File: src/rtl/alu_issue_ctrl.sv
// alu_issue_ctrl
//   Front-end sequencer for the MIPS 32-bit ALU. It accepts a request, decodes
//   ALUOp/funct into the ALU's 4-bit operation code, and holds the operands on
//   the ALU while its one-cycle registered result settles. It then returns the
//   result, the zero flag and an illegal-op flag on a response channel.
//
//   Optional feature macro: ALU_ISSUE_PASSTHRU_EN
//     When this macro is defined, a new request may be accepted on the same
//     edge as a response handshake. This gives one op per 3 cycles.
//     When it is undefined, requests are taken only in IDLE, which gives one
//     op per 4 cycles.
//
//   Ports
//     clk, rst_n                      clock, synchronous active-low reset
//     req_valid/req_ready             request handshake
//     req_aluop[1:0], req_funct[5:0]  opcode fields
//     req_a, req_b [WIDTH]            operands
//     alu_data1, alu_data2 [WIDTH]    registered operands to the ALU
//     alu_operation[3:0]              registered ALU operation code
//     alu_result [WIDTH], alu_zero    ALU outputs (registered / combinational)
//     rsp_valid/rsp_ready             response handshake
//     rsp_result, rsp_zero,
//     rsp_illegal                     captured response
//
//   state   | meaning
//   --------+-----------------------------------------------------------
//   IDLE    | waiting for a request; req_ready=1
//   ISSUE   | operands on ALU; capture combinational zero flag
//   CAPTURE | ALU registered result valid; capture it
//   RESP    | response presented until rsp_ready
module alu_issue_ctrl #(
  parameter int WIDTH = 32
) (
  input  logic             clk,
  input  logic             rst_n,
  input  logic             req_valid,
  output logic             req_ready,
  input  logic [1:0]       req_aluop,
  input  logic [5:0]       req_funct,
  input  logic [WIDTH-1:0] req_a,
  input  logic [WIDTH-1:0] req_b,
  output logic [WIDTH-1:0] alu_data1,
  output logic [WIDTH-1:0] alu_data2,
  output logic [3:0]       alu_operation,
  input  logic [WIDTH-1:0] alu_result,
  input  logic             alu_zero,
  output logic             rsp_valid,
  input  logic             rsp_ready,
  output logic [WIDTH-1:0] rsp_result,
  output logic             rsp_zero,
  output logic             rsp_illegal
);

  typedef enum logic [1:0] {
    S_IDLE    = 2'd0,
    S_ISSUE   = 2'd1,
    S_CAPTURE = 2'd2,
    S_RESP    = 2'd3
  } state_t;

  state_t           state_q, state_d;
  logic [WIDTH-1:0] alu_a_q, alu_a_d;
  logic [WIDTH-1:0] alu_b_q, alu_b_d;
  logic [3:0]       alu_op_q, alu_op_d;
  logic [WIDTH-1:0] rsp_result_q, rsp_result_d;
  logic             rsp_zero_q, rsp_zero_d;
  logic             rsp_illegal_q, rsp_illegal_d;

  logic [3:0]       dec_op;
  logic             dec_illegal;
  logic             accept;

  // Opcode decode.
  always_comb begin
    dec_op      = 4'b0000;
    dec_illegal = 1'b0;
    unique case (req_aluop)
      2'b00: dec_op = 4'b0010;
      2'b01: dec_op = 4'b0110;
      2'b10: begin
        unique case (req_funct)
          6'b100000: dec_op = 4'b0010;
          6'b100010: dec_op = 4'b0110;
          6'b100100: dec_op = 4'b0000;
          6'b100101: dec_op = 4'b0001;
          6'b101010: dec_op = 4'b0111;
          6'b100111: dec_op = 4'b1100;
          default:   dec_illegal = 1'b1;
        endcase
      end
      default: dec_illegal = 1'b1;
    endcase
  end

`ifdef ALU_ISSUE_PASSTHRU_EN
  assign req_ready = (state_q == S_IDLE) || ((state_q == S_RESP) && rsp_ready);
`else
  assign req_ready = (state_q == S_IDLE);
`endif

  assign accept = req_valid && req_ready;

  always_comb begin
    state_d       = state_q;
    alu_a_d       = alu_a_q;
    alu_b_d       = alu_b_q;
    alu_op_d      = alu_op_q;
    rsp_result_d  = rsp_result_q;
    rsp_zero_d    = rsp_zero_q;
    rsp_illegal_d = rsp_illegal_q;

    unique case (state_q)
      S_IDLE: ;
      S_ISSUE: begin
        rsp_zero_d = alu_zero;
        state_d    = S_CAPTURE;
      end
      S_CAPTURE: begin
        rsp_result_d  = alu_result;
        rsp_illegal_d = 1'b0;
        state_d       = S_RESP;
      end
      S_RESP: begin
        if (rsp_ready) state_d = S_IDLE;
      end
      default: state_d = S_IDLE;
    endcase

    // accept can only be high in IDLE or in RESP while the response is being
    // consumed, so it safely overrides the per-state decisions above.
    if (accept) begin
      if (dec_illegal) begin
        rsp_result_d  = '0;
        rsp_zero_d    = 1'b0;
        rsp_illegal_d = 1'b1;
        state_d       = S_RESP;
      end else begin
        alu_a_d  = req_a;
        alu_b_d  = req_b;
        alu_op_d = dec_op;
        state_d  = S_ISSUE;
      end
    end
  end

  always_ff @(posedge clk) begin
    if (!rst_n) begin
      state_q       <= S_IDLE;
      alu_a_q       <= '0;
      alu_b_q       <= '0;
      alu_op_q      <= 4'b0000;
      rsp_result_q  <= '0;
      rsp_zero_q    <= 1'b0;
      rsp_illegal_q <= 1'b0;
    end else begin
      state_q       <= state_d;
      alu_a_q       <= alu_a_d;
      alu_b_q       <= alu_b_d;
      alu_op_q      <= alu_op_d;
      rsp_result_q  <= rsp_result_d;
      rsp_zero_q    <= rsp_zero_d;
      rsp_illegal_q <= rsp_illegal_d;
    end
  end

  assign alu_data1     = alu_a_q;
  assign alu_data2     = alu_b_q;
  assign alu_operation = alu_op_q;
  assign rsp_valid     = (state_q == S_RESP);
  assign rsp_result    = rsp_result_q;
  assign rsp_zero      = rsp_zero_q;
  assign rsp_illegal   = rsp_illegal_q;

endmodule

File: config.mk
export PLATFORM = ihp-sg13g2
export DESIGN_NAME = alu_issue_ctrl
export DESIGN_NICKNAME = d
export VERILOG_FILES = /design/src/rtl/alu_issue_ctrl.sv
export SDC_FILE = /design/constraint.sdc
export NUM_CORES = 1
export LEC_CHECK = 0
export BUFFER_PORTS_ARGS = -buffer_cell sg13g2_buf_4
export CELL_PAD_IN_SITES_DETAIL_PLACEMENT = 1
export CELL_PAD_IN_SITES_GLOBAL_PLACEMENT = 1
export CORE_ASPECT_RATIO = 1.75
export CORE_UTILIZATION = 39
export DETAILED_ROUTE_END_ITERATION = 10
export PLACE_DENSITY = 0.85
export SYNTH_ARGS = -nofsm -noshare
export SYNTH_HDL_FRONTEND = slang
export SYNTH_SLANG_ARGS = --single-unit
File: constraint.sdc
create_clock -name clk -period 1.35 [get_ports clk]
set_input_delay 0.2025 -clock clk [delete_from_list [all_inputs] [get_ports clk]]
set_output_delay 0.2025 -clock clk [all_outputs]
set_load 0.005 [all_outputs]
=== Word-level counts from Yosys, hierarchy flattened ===
Cells that the tools add are included.
W data, S select, Z words.

* Register bits: 104
* Logic and storage cells: 45
* Output and inout port bits: 104
* Input bits: 109

* Reduce and logical (&&, ||, !) cells: 8
* Bitwise logic cells: 1
* Eq/ne operators: 12
* Mux-type cells: 17

{| class="wikitable"
|+ Operators by type and width
! kind !! number
|-
| $mux W32 || 3
|-
| $eq A6 B6 Y1 const B || 6
|-
| $pmux W4 S5 || 1
|-
| $pmux W4 S3 || 1
|-
| $mux W1 || 7
|-
| $eq A2 B2 Y1 const B || 3
|-
| $mux W2 || 3
|-
| $pmux W2 S3 || 1
|-
| $reduce_or A6 Y1 || 1
|-
| $eq A2 B1 Y1 const B || 2
|-
| $logic_not A2 Y1 || 2
|-
| $reduce_and A2 Y1 || 2
|-
| $reduce_bool A4 Y1 || 1
|-
| $ne A3 B1 Y1 const B || 1
|-
| $pmux W1 S2 || 1
|-
| $reduce_or A2 Y1 || 1
|-
| $logic_and A1 B1 Y1 || 1
|-
| $not A1 Y1 || 1
|}

=== Logic depth before layout (Yosys ltp) ===
Gate-level depths: netlist of run 1.

* Word-level depth: 6
* Mapped depth: 9
* Depth with buffers taken out: 5

=== Worst setup path after synthesis of run 1 ===
OpenSTA, ideal clock, no wires.

* Kind: input -> register
* From: input req_funct[4]
* To: register alu_b_q[10] (netlist: alu_data2[10])
* Buffers on the path: 3
* Stages: 8
* Arrival time: 1.019 ns
* Path slack: 0.202 ns
* Required time: 1.222 ns
* Setup time: 0.128 ns
* Cells stage by stage: nand2b_2 > or3_1 > a221oi_1 > buf_8 > buf_16 > buf_16 > nand2_2 > a21oi_2

* Longest elaborated chain between the ends: 6
* Elaborated cells on any way between the ends: 11
* Classes of those cells: 6 x eq/ne; 2 x mux; 1 x bitwise; 2 x reduce/logical

{| class="wikitable"
|+ Ends and longest elaborated chain
! element !! line !! RTL
|-
| start: declaration || 39 || <nowiki>input logic [5:0] req_funct,</nowiki>
|-
| $eq A6 B6 Y1 || 81 || <nowiki>unique case (req_funct)</nowiki>
|-
| $reduce_or A6 Y1 (no source line) (*) || n/a ||
|-
| $mux W1 (*) || 81 ||
|-
| $pmux W1 S2 (*) || 77 || <nowiki>unique case (req_aluop)</nowiki>
|-
| $not A1 Y1 (no source line) (*) || n/a ||
|-
| $reduce_and A2 Y1 (no source line) (*) || n/a ||
|-
| end signal: assignment || 158 || <nowiki>alu_b_q <= alu_b_d;</nowiki>
|-
| end: declaration || 63 || <nowiki>logic [WIDTH-1:0] alu_b_q, alu_b_d;</nowiki>
|}

Mark *: on every way between the ends. The rest lies on a longest branch, timed or not.
A chain may end at the register's enable or synchronous reset.

=== Worst setup path in the final report of run 1 ===
* From: register state_q[0]
* To: register alu_b_q[15] (netlist: alu_data2[15])

* Longest elaborated chain between the ends: 3

{| class="wikitable"
|+ Ends and longest elaborated chain
! element !! line !! RTL
|-
| start: declaration || 61 || <nowiki>state_t state_q, state_d;</nowiki>
|-
| start signal: assignment || 156 || <nowiki>state_q <= state_d;</nowiki>
|-
| $logic_not A2 Y1 || 98 || <nowiki>assign req_ready = (state_q == S_IDLE);</nowiki>
|-
| $logic_and A1 B1 Y1 || 101 || <nowiki>assign accept = req_valid && req_ready;</nowiki>
|-
| $reduce_and A2 Y1 (no source line) || n/a ||
|}

No other way between the ends.

==> flow_summary_export.csv, run 1 <==
group,metric,value,unit
status,status,"complete, but fails checks",
status,violations,"max-fanout violations",
global_routing,grt_max_degree,17,
sta,finalSetupTns,0,ns
floorplan,die-area,35360,um^2
layout,fin_nets,953,
layout,antenna_cells,0,
synth,ys_ff_latch,104,
layout,layout-drive-gt1-share,42.82,%
sta,rsz0062_at_grt,"false",
sta,fmax,819.1,MHz
worst_hold_path,whs_path_depth,3,
global_routing,grt_use_total,9.119,%
power,leakage,574.7,nW
route,drt-initial-drc-count,185,
route,vias_per_cell,4.985,
critical_path,ff2ff_path_depth,7,
route,wl_per_cell,27.76,um
floorplan,rows,52,
synth,synth_seq_area_share,56.60,%
floorplan,io_pins,213,
critical_path,cp_data_arrival_time,1.39,ns
clock_tree,cts_buffer_depth,2,
clock_tree,cts-root-buf,"buf_8",
clock_tree,cts_buffers,17,
power,total_power,7.946,mW
clock_tree,tritoncts,"built",
critical_path,cp-end-kind,"flop",
place,io_buffers,212,
floorplan,start_util,40.09,%
clock_tree,post-cts-setup-buffers,0,
critical_path,cp.required,1.52,ns
clock_tree,clk_latency,0.29,ns
global_routing,metal2_usage,23.79,%
sta,drv_fanout,1,
layout,syn2layout_area_growth,52.27,%
global_routing,metal4_usage,0,%
floorplan,well_tap_count,0,
power,power_density,579.8,nW/um^2
route,dr.pass1.iters,4,
floorplan,dieWidth,149.8,um
sta,worst_slew_pin_slew,0.2549,ns
critical_path,critPathMaxFanout,8,
synth,synth_cells,480,
route,ant_nets,0,
sta,period_share,90.43,%
synth,yosys_warnings,1,
route,wl,23600,um
global_routing,grt-ovfl-total,0,
route,drc_errors,0,
synth,synth_area,9001,um^2
clock_tree,cts_sinks,104,
sta,finClkSkew,0.005203,ns
floorplan,die_height,236.0,um
sta,slew_headroom,89.83,%
place,hpwlAfterDp,19800,um
critical_path,critPathLaunchType,"flop",
synth,syn-mean-instance-area,18.75,um^2
global_routing,grt-busiest-layer,"Metal2",
route,num_vias,4237,
worst_hold_path,worstHoldPathType,"input port to flop",
sta,setup_viol,0,
place,gp_congestion,0.5742,
synth,synth.distinct_cells,30,
global_routing,antenna_found_initial,0,
floorplan,core,22460,um^2
sta,min_period,1.221,ns
sta,final_max_slew_viol_count,0,
global_routing,grt_first_pass_wirelength,35650,um
clock_tree,clkSlewWorstSetupHoldPaths,0.03,ns
global_routing,grt_use_metal3,13.68,%
global_routing,grt_pass1_vias,4677,
sta,hold_violations,0,
run,max_cap_viol_count,0,
clock_tree,cts_max_level,4,
power,ir_drop,16.13,mV
critical_path,path_class,"flop to flop",
## final timing paths
check | from | end | slack [ns]
worst min register to register | rsp_result[16]$_SDFF_PN0_ | rsp_result[16]$_SDFF_PN0_ | 0.30
worst min-delay path | req_a[31] | alu_data1[31]$_SDFFE_PN0P_ | 0.07
worst max register to register | state_q[0]$_SDFFE_PN0P_ | alu_data2[15]$_SDFFE_PN0P_ | 0.13
worst max-delay path | state_q[0]$_SDFFE_PN0P_ | alu_data2[15]$_SDFFE_PN0P_ | 0.13
## stage by stage
| step | cell area (um^2) | instances | hold WS [ns] | worst slack (ns) | util [%] |
|---|---|---|---|---|---|
| 2_1_floorplan | 9749 | 583 | 0.2831 | 0.2022 | - |
| 3_3_place_gp | 12910 | 825 | 0.2878 | -0.006173 | 57.50 |
| 3_5_place_dp | 12910 | 825 | 0.2958 | -0.06026 | 57.50 |
| 4_1_cts | 13700 | 850 | 0.04417 | 0.08650 | 61.03 |
| 5_1_grt | 13710 | 850 | 0.03751 | 0.01805 | 61.04 |
| 6_report | 13710 | 850 | 0.06986 | 0.1292 | 61.04 |
## routing by layer
layer	up-vias	wire, um
Metal1	2280	-
Metal2	1919	13300
Metal3	38	10120
Metal4	0	179
Metal5	-	0
## state kept, by name, indices dropped and copies added (netlist names)
signal	flops
rsp_illegal	1
alu_data2	32
rsp_result	32
alu_operation	4
alu_data1	32
rsp_zero	1
state_q	2
## cell type report
type                       count  area, um^2
clock buffer                  17       749.3
clock inverter                 8       43.55
fill                        1442        8749
inverter                       3       16.33
multi-input combinational    339        3322
sequential                   104        5097
tie                          104       754.8
timing repair buffer         275        3723
## report_power, final
| group | total (mW) | switching (mW) | internal [mW] |
|---|---|---|---|
| logic | 0.831 | 0.368 | 0.462 |
| clock network | 2.70 | 0.909 | 1.79 |
| registers | 4.42 | 0.0574 | 4.36 |
## cell usage after synthesis
master | instances | area (um^2)
a21oi_1 | 53 | 480.8
buf_16 | 7 | 317.5
nor2b_1 | 2 | 18.14
or3_1 | 1 | 12.70
dfrbpq_1 | 104 | 5095
nand4_1 | 2 | 21.77
buf_2 | 8 | 72.58
inv_1 | 3 | 16.33
nor2b_2 | 1 | 12.70
nand2_2 | 50 | 544.3
nand2_1 | 82 | 595.1
nor2_1 | 6 | 43.55
nand2b_2 | 1 | 14.52
buf_8 | 2 | 47.17
mux2_1 | 1 | 18.14
nor4_1 | 1 | 10.89
nand3b_1 | 1 | 12.70
nor3_1 | 3 | 27.22
buf_1 | 15 | 108.9
o21ai_1 | 5 | 45.36
a221oi_1 | 1 | 14.52
a21oi_2 | 50 | 725.8
nand2b_1 | 70 | 635.0
buf_4 | 1 | 14.52
nand3_1 | 3 | 27.22
tiehi | 1 | 7.258
nor2_2 | 1 | 10.89
a21o_1 | 1 | 12.70
a22oi_1 | 1 | 10.85
and2_1 | 3 | 27.22
## what timing repair did
item | in CTS | in global routing
hold buffers | 0 | 0
gates resized for setup | 0 | 1
endpoints found under the setup margin | 0 | 1
hold endpoints to repair | 0 | 0
## logic make-up after synthesis
logic type / share of synthesized area [%]
AO/OA/AOI/OAI: 14.33
buffers and inverters: 6.410
other: 0.08063
multiplexers: 0.2016
flip-flops: 56.60
AND/OR/NAND/NOR: 22.37
## cells in the final DEF (no fill, tap or decap), drive strengths merged
cell type,Yosys,final
buf,33,292
nand2,132,132
tiehi,1,104
dfrbpq,104,104
a21oi,103,103
nand2b,71,71
inv,3,11
nor2,7,7
o21ai,5,5
nor3,3,3
and2,3,3
nand3,3,3
nor2b,3,3
nand4,2,2
or3,1,1
a221oi,1,1
a22oi,1,1
mux2,1,1
a21o,1,1
nor4,1,1
nand3b,1,1
## worst max-delay path, stage by stage, from the launching register on
cell and delay [ns]:
dfrbpq_2 0.21, nor2_2 0.07, nand2_1 0.08, a221oi_1 0.15
buf_4 0.18, buf_1 0.20, nand2b_1 0.15, a21oi_2 0.06
Note: power is estimated with default switching activity, not from simulation.
==> inputs of run 2 (changes only) <==
--- a/config.mk
+++ b/config.mk
@@ -5,7 +5,7 @@
 export SDC_FILE = /design/constraint.sdc
 export NUM_CORES = 1
 export LEC_CHECK = 0
-export BUFFER_PORTS_ARGS = -buffer_cell sg13g2_buf_4
+export BUFFER_PORTS_ARGS = -buffer_cell sg13g2_buf_2
 export CELL_PAD_IN_SITES_DETAIL_PLACEMENT = 1
 export CELL_PAD_IN_SITES_GLOBAL_PLACEMENT = 1
 export CORE_ASPECT_RATIO = 1.75
==> constraint.sdc (replaced) <==
create_clock -name clk -period 1.4 [get_ports clk]
set_input_delay 0.21 -clock clk [delete_from_list [all_inputs] [get_ports clk]]
set_output_delay 0.21 -clock clk [all_outputs]
set_load 0.005 [all_outputs]
==> run 2 against run 1 <==
The flow still finishes with violations (max-fanout violations). Non-clock buffer count unchanged. Routed wire length down 3.2%. Combinational power down 20%. Critical endpoint is now alu_data1[8]$_SDFFE_PN0P_. Largest power group unchanged.
==> flow_summary_export.csv, run 2 (same netlist as run 1, synthesis figures left out) <==
group,metric,value,unit
floorplan,io_pins,213,
floorplan,start_util,40.09,%
global_routing,grt_first_pass_wirelength,33710,um
floorplan,well_tap_count,0,
place,gp_congestion,0.5846,
power,p_int,6.245,mW
layout,layout-drive-gt1-share,42.35,%
sta,fmax,796.6,MHz
power,leakage,612.1,nW
worst_hold_path,whs_path_depth,3,
worst_hold_path,hold_path_startpoint,"req_b[17]",
layout,mostFrequentLayoutCells,"232 x buf_2, 104 x dfrbpq_1, 104 x tiehi, 82 x nand2_1, 70 x nand2b_1",
clock_tree,cts-root-buf,"buf_8",
sta,period_share,89.67,%
global_routing,grt_max_degree,17,
layout,final_common_cell,"buf_2",
route,wl,22840,um
place,placed_cell_area,11680,um^2
power,combPwrFrac,8.9,%
critical_path,ff2ff_path_depth,8,
sta,fin_ws,0.1446,ns
sta,holdWs,0.07686,ns
sta,slew_headroom,92.47,%
clock_tree,clkSlewWorstSetupHoldPaths,0.03,ns
clock_tree,cts_max_level,4,
worst_hold_path,min_to,"alu_data2[17]$_SDFFE_PN0P_",
route,drc_errors,0,
clock_tree,clk_latency,0.30,ns
layout,syn2layout_area_growth,38.88,%
sta,drv_fanout,1,
status,violations,"max-fanout violations",
layout,fin_nets,953,
sta,hold_violations,0,
place,io_buffers,212,
power,p_clk_share,34.7,%
layout,fill_cells,1539,
layout,finalInstanceArea,12500,um^2
route,num_vias,4175,
floorplan,rows,52,
clock_tree,cts_buffers,17,
place,detailedPlace.worstSlack,-0.03863,ns
layout,final-seq-area,5095,um^2
layout,instances_no_fill,850,
global_routing,grt_pass1_vias,4631,
status,status,"complete, but fails checks",
sta,final_max_slew_viol_count,0,
clock_tree,cts_sinks,104,
sta,setup_viol,0,
run,max_cap_viol_count,0,
critical_path,critPathLaunchType,"flop",
floorplan,die_height,236.0,um
route,wl_metal3,9887,um
global_routing,antenna_found_initial,0,
clock_tree,tritoncts,"built",
global_routing,grt_use_total,8.606,%
route,drt-initial-drc-count,136,
power,power_density,602.4,nW/um^2
critical_path,rrSetupSlack,0.14,ns
sta,min_period,1.255,ns
critical_path,cp-end-kind,"flop",
power,power_frac_seq,56.4,%
floorplan,dieWidth,149.8,um
layout,antenna_cells,0,
route,drt-metal2-wl,12840,um
route,route.metal4.wl,114,um
floorplan,die-area,35360,um^2
route,dr.pass1.iters,4,
clock_tree,cts_hold_buf,0,
route,ant_nets,0,
sta,worst_slew_pin_slew,0.1889,ns
sta,rsz0062_at_grt,"false",
layout,multi_input_area,3322,um^2
clock_tree,cts_buffer_depth,2,
critical_path,r2r_start,"state_q[0]$_SDFFE_PN0P_",
power,swShare,17.07,%
critical_path,cp.required,1.57,ns
power,ir_drop,24.30,mV
global_routing,grt-ovfl-total,0,
power,power_switching,1.285,mW
route,wl_per_cell,26.87,um
critical_path,cp_data_arrival_time,1.43,ns
place,hpwlAfterDp,19160,um
worst_hold_path,worstHoldPathType,"input port to flop",
critical_path,critPathMaxFanout,7,
place,placed_cells,822,
critical_path,path_class,"flop to flop",
route,vias_per_cell,4.912,
critical_path,rr_endpoint,"alu_data1[8]$_SDFFE_PN0P_",
sta,finClkSkew,0.008480,ns
floorplan,core,22460,um^2
-- run 2: area by class of cell --
| class | count | area share (%) |
|---|---|---|
| Clock buffer | 17 | 5.994 |
| Clock inverter | 8 | 0.3483 |
| Inverter | 3 | 0.1306 |
| Multi-Input combinational cell | 339 | 26.57 |
| Sequential cell | 104 | 40.75 |
| Tie cell | 104 | 6.038 |
| Timing Repair Buffer | 275 | 20.16 |
-- run 2: timing repair --
action	4_1_cts	5_1_grt
setup buffers	0	3
gates resized for setup	0	4
endpoints found under the setup margin	0	17
endpoints found under the hold margin	0	0
-- run 2: stage by stage --
stage                     setup TNS, ns  utilization (%)  total power [mW]
after global routing                  0            55.67             7.772
after CTS                             0            55.53             7.587
after global placement                0            52.00             4.909
after detailed placement        -0.5146            52.00             4.941
after floorplan                       0                -             4.638
final                                 0            55.67             7.531
-- run 2: per-layer routing --
metal | GRT usage, % | vias up | part of all wire [%]
Metal5 | 0 | - | 0
Metal4 | 0.07649 | 0 | 0.50
Metal3 | 13.08 | 22 | 43
Metal2 | 22.16 | 1875 | 56
Metal1 | - | 2278 | -
-- run 2: how the worst max path moves through the flow --
| stage | start | end | cells past startpoint |
|---|---|---|---|
| after floorplan | req_funct[4] | alu_data2[10]$_SDFFE_PN0P_ | 8 |
| after global placement | req_funct[4] | alu_data2[10]$_SDFFE_PN0P_ | 9 |
| after detailed placement | req_funct[4] | alu_data2[25]$_SDFFE_PN0P_ | 8 |
| after CTS | state_q[0]$_SDFFE_PN0P_ | alu_data1[8]$_SDFFE_PN0P_ | 8 |
| after global routing | state_q[0]$_SDFFE_PN0P_ | alu_data1[7]$_SDFFE_PN0P_ | 8 |
| final | state_q[0]$_SDFFE_PN0P_ | alu_data1[8]$_SDFFE_PN0P_ | 8 |
-- run 2: power groups by stage --
stage	sequential [mW]	clock [mW]	combinational [mW]
5_1_grt	4.26	2.78	0.736
2_1_floorplan	4.28	0	0.360
3_5_place_dp	4.29	0	0.654
4_1_cts	4.25	2.68	0.660
6_report	4.25	2.61	0.667
3_3_place_gp	4.28	0	0.626
-- run 2: worst max-delay path, cell delays in order, from the launching register on --
cell and delay [ns]:
dfrbpq_1 0.23, nor2_2 0.10, nand2_1 0.10, a221oi_1 0.14, buf_4 0.18, buf_8 0.09, buf_1 0.13, nand2b_1 0.12
a21oi_2 0.06
==> inputs of run 3 (changes only) <==
--- a/config.mk
+++ b/config.mk
@@ -9,9 +9,10 @@
 export CELL_PAD_IN_SITES_DETAIL_PLACEMENT = 1
 export CELL_PAD_IN_SITES_GLOBAL_PLACEMENT = 1
 export CORE_ASPECT_RATIO = 1.75
+export CORE_MARGIN = 30
 export CORE_UTILIZATION = 39
 export DETAILED_ROUTE_END_ITERATION = 10
-export PLACE_DENSITY = 0.85
+export PLACE_DENSITY = 0.9
 export SYNTH_ARGS = -nofsm -noshare
 export SYNTH_HDL_FRONTEND = slang
 export SYNTH_SLANG_ARGS = --single-unit
==> run 3 against run 2 <==
The flow still finishes with violations (max-fanout violations). Via count rose by 1.9%. Routed wire length rose by 8.3%. Sequential power barely moved. Sequential share of layout area rose by 0.19 points. Maximum frequency fell by 2.0%. First-iteration DRC count rose by 74%. Largest power group unchanged.
==> flow_summary_export.csv, run 3 (same netlist as run 1, synthesis figures left out) <==
group,metric,value,unit
sta,final_max_slew_viol_count,0,
layout,finalInstanceArea,12440,um^2
critical_path,cp.required,1.57,ns
layout,mostFrequentLayoutCells,"229 x buf_2, 104 x dfrbpq_1, 104 x tiehi, 82 x nand2_1, 70 x nand2b_1",
sta,slew_headroom,91.06,%
status,violations,"max-fanout violations",
sta,worst_slew_pin_slew,0.2241,ns
route,drt-initial-drc-count,237,
route,route.metal4.wl,451,um
power,power_density,604.7,nW/um^2
route,ant_nets,0,
clock_tree,cts_buffers,17,
layout,instances_no_fill,847,
clock_tree,cts_hold_buf,0,
route,drt-metal2-wl,13290,um
route,drc_errors,0,
place,io_buffers,212,
worst_hold_path,hold_path_startpoint,"req_b[16]",
floorplan,die_height,261.0,um
layout,fin_nets,950,
critical_path,cp_data_arrival_time,1.45,ns
layout,syn2layout_area_growth,38.24,%
route,wl_per_cell,29.22,um
sta,rsz0062_at_grt,"false",
global_routing,antenna_found_initial,0,
floorplan,die-area,45630,um^2
global_routing,grt_use_total,7.320,%
clock_tree,cts_sinks,104,
floorplan,dieWidth,174.8,um
critical_path,critPathLaunch,"state_q[0]$_SDFFE_PN0P_",
critical_path,path_cells,"nor2_2, nand2_1, a221oi_1, buf_2, buf_2, buf_1, nand2b_1, a21oi_2",
worst_hold_path,worstHoldPathType,"input port to flop",
layout,layout-drive-gt1-share,41.79,%
route,wl_metal3,11010,um
place,gp_congestion,0.5875,
route,num_vias,4253,
critical_path,critPathLaunchType,"flop",
layout,antenna_cells,0,
run,max_cap_viol_count,0,
route,dr.pass1.iters,4,
clock_tree,cts_max_level,4,
critical_path,max_stage_delay,0.22,ns
global_routing,grt_max_degree,17,
sta,drv_fanout,1,
sta,setup_viol,0,
status,status,"complete, but fails checks",
sta,min_period,1.281,ns
floorplan,rows,53,
critical_path,path_class,"flop to flop",
global_routing,grt_first_pass_wirelength,36320,um
sta,period_share,91.48,%
critical_path,critPathMaxFanout,8,
route,wl,24750,um
clock_tree,cts-root-buf,"buf_8",
clock_tree,clk_latency,0.30,ns
floorplan,start_util,39.33,%
critical_path,cp-end-kind,"flop",
floorplan,well_tap_count,0,
place,hpwlAfterDp,20880,um
sta,fmax,780.8,MHz
place,placed_cells,822,
sta,finalSetupTns,0,ns
power,ir_drop,9.315,mV
clock_tree,post_cts_resized,0,
route,vias_per_cell,5.021,
sta,hold_violations,0,
place,placed_cell_area,11650,um^2
clock_tree,tritoncts,"built",
clock_tree,post-cts-setup-buffers,0,
critical_path,crit_path_frequent_cell,"buf_2",
layout,final_common_cell,"buf_2",
sta,finClkSkew,0.004052,ns
critical_path,cpMaxStageDelayCell,"dfrbpq_1",
global_routing,grt_pass1_vias,4606,
clock_tree,cts_buffer_depth,2,
power,leakage,635.7,nW
global_routing,grt-ovfl-total,0,
clock_tree,clkSlewWorstSetupHoldPaths,0.03,ns
critical_path,r2r_start,"state_q[0]$_SDFFE_PN0P_",
floorplan,core,22890,um^2
floorplan,io_pins,213,
## run 3: changes by cell type in the layout (fill, tap and decap cells not counted)
cell   before  now
buf_4       3    1
buf_1      35   38
buf_8       6    5
buf_2     232  229
## run 3: power breakdown
part / switching [mW] / total, mW / internal [mW]
Sequential: 0.0447 / 4.25 / 4.20
Combinational: 0.348 / 0.656 / 0.308
Clock: 0.895 / 2.62 / 1.73
Total: 1.29 / 7.52 / 6.24
## run 3: metrics by stage
step	hold slack, ns	setup slack [ns]	power [mW]	utilization [%]
floorplan	0.2831	0.2447	4.638	-
global placement	0.2829	0.01057	4.919	50.90
detailed placement	0.2876	0.004094	4.940	50.90
CTS	0.05481	0.1022	7.590	54.37
global route	0.05042	0.001105	7.762	54.37
finish	0.07759	0.1193	7.525	54.37
## run 3: path summary, 6_finish.rpt
check / cells after the start / end / slack, ns
worst max-delay path: 8 / alu_data2[14]$_SDFFE_PN0P_ / 0.12
worst min register to register: 2 / rsp_result[22]$_SDFF_PN0_ / 0.29
worst min-delay path: 3 / alu_data2[16]$_SDFFE_PN0P_ / 0.08
worst max register to register: 8 / alu_data2[14]$_SDFFE_PN0P_ / 0.12
## run 3: metal layers
metal   global-route usage (%)  vias to the layer above  share of wire, %
Metal5                       0                        -                 0
Metal4                  0.1448                        0               1.8
Metal3                   11.39                       46                44
Metal2                   18.51                     1926                54
Metal1                       -                     2281                 -
## run 3: critical path: cells and delay by family (launching register included)
| kind | cells | cell delay (ns) |
|---|---|---|
| AND/OR/NAND/NOR | 3 | 0.33 |
| buffers and inverters | 3 | 0.43 |
| flip-flops | 1 | 0.22 |
| AO/OA/AOI/OAI | 2 | 0.19 |
## run 3: layout make-up
class	instances	area (um^2)
Fill cell	1610	10440
Sequential cell	104	5095
Multi-Input combinational cell	339	3322
Timing Repair Buffer	272	2462
Tie cell	104	754.8
Clock buffer	17	749.3
Clock inverter	8	43.55
Inverter	3	16.33
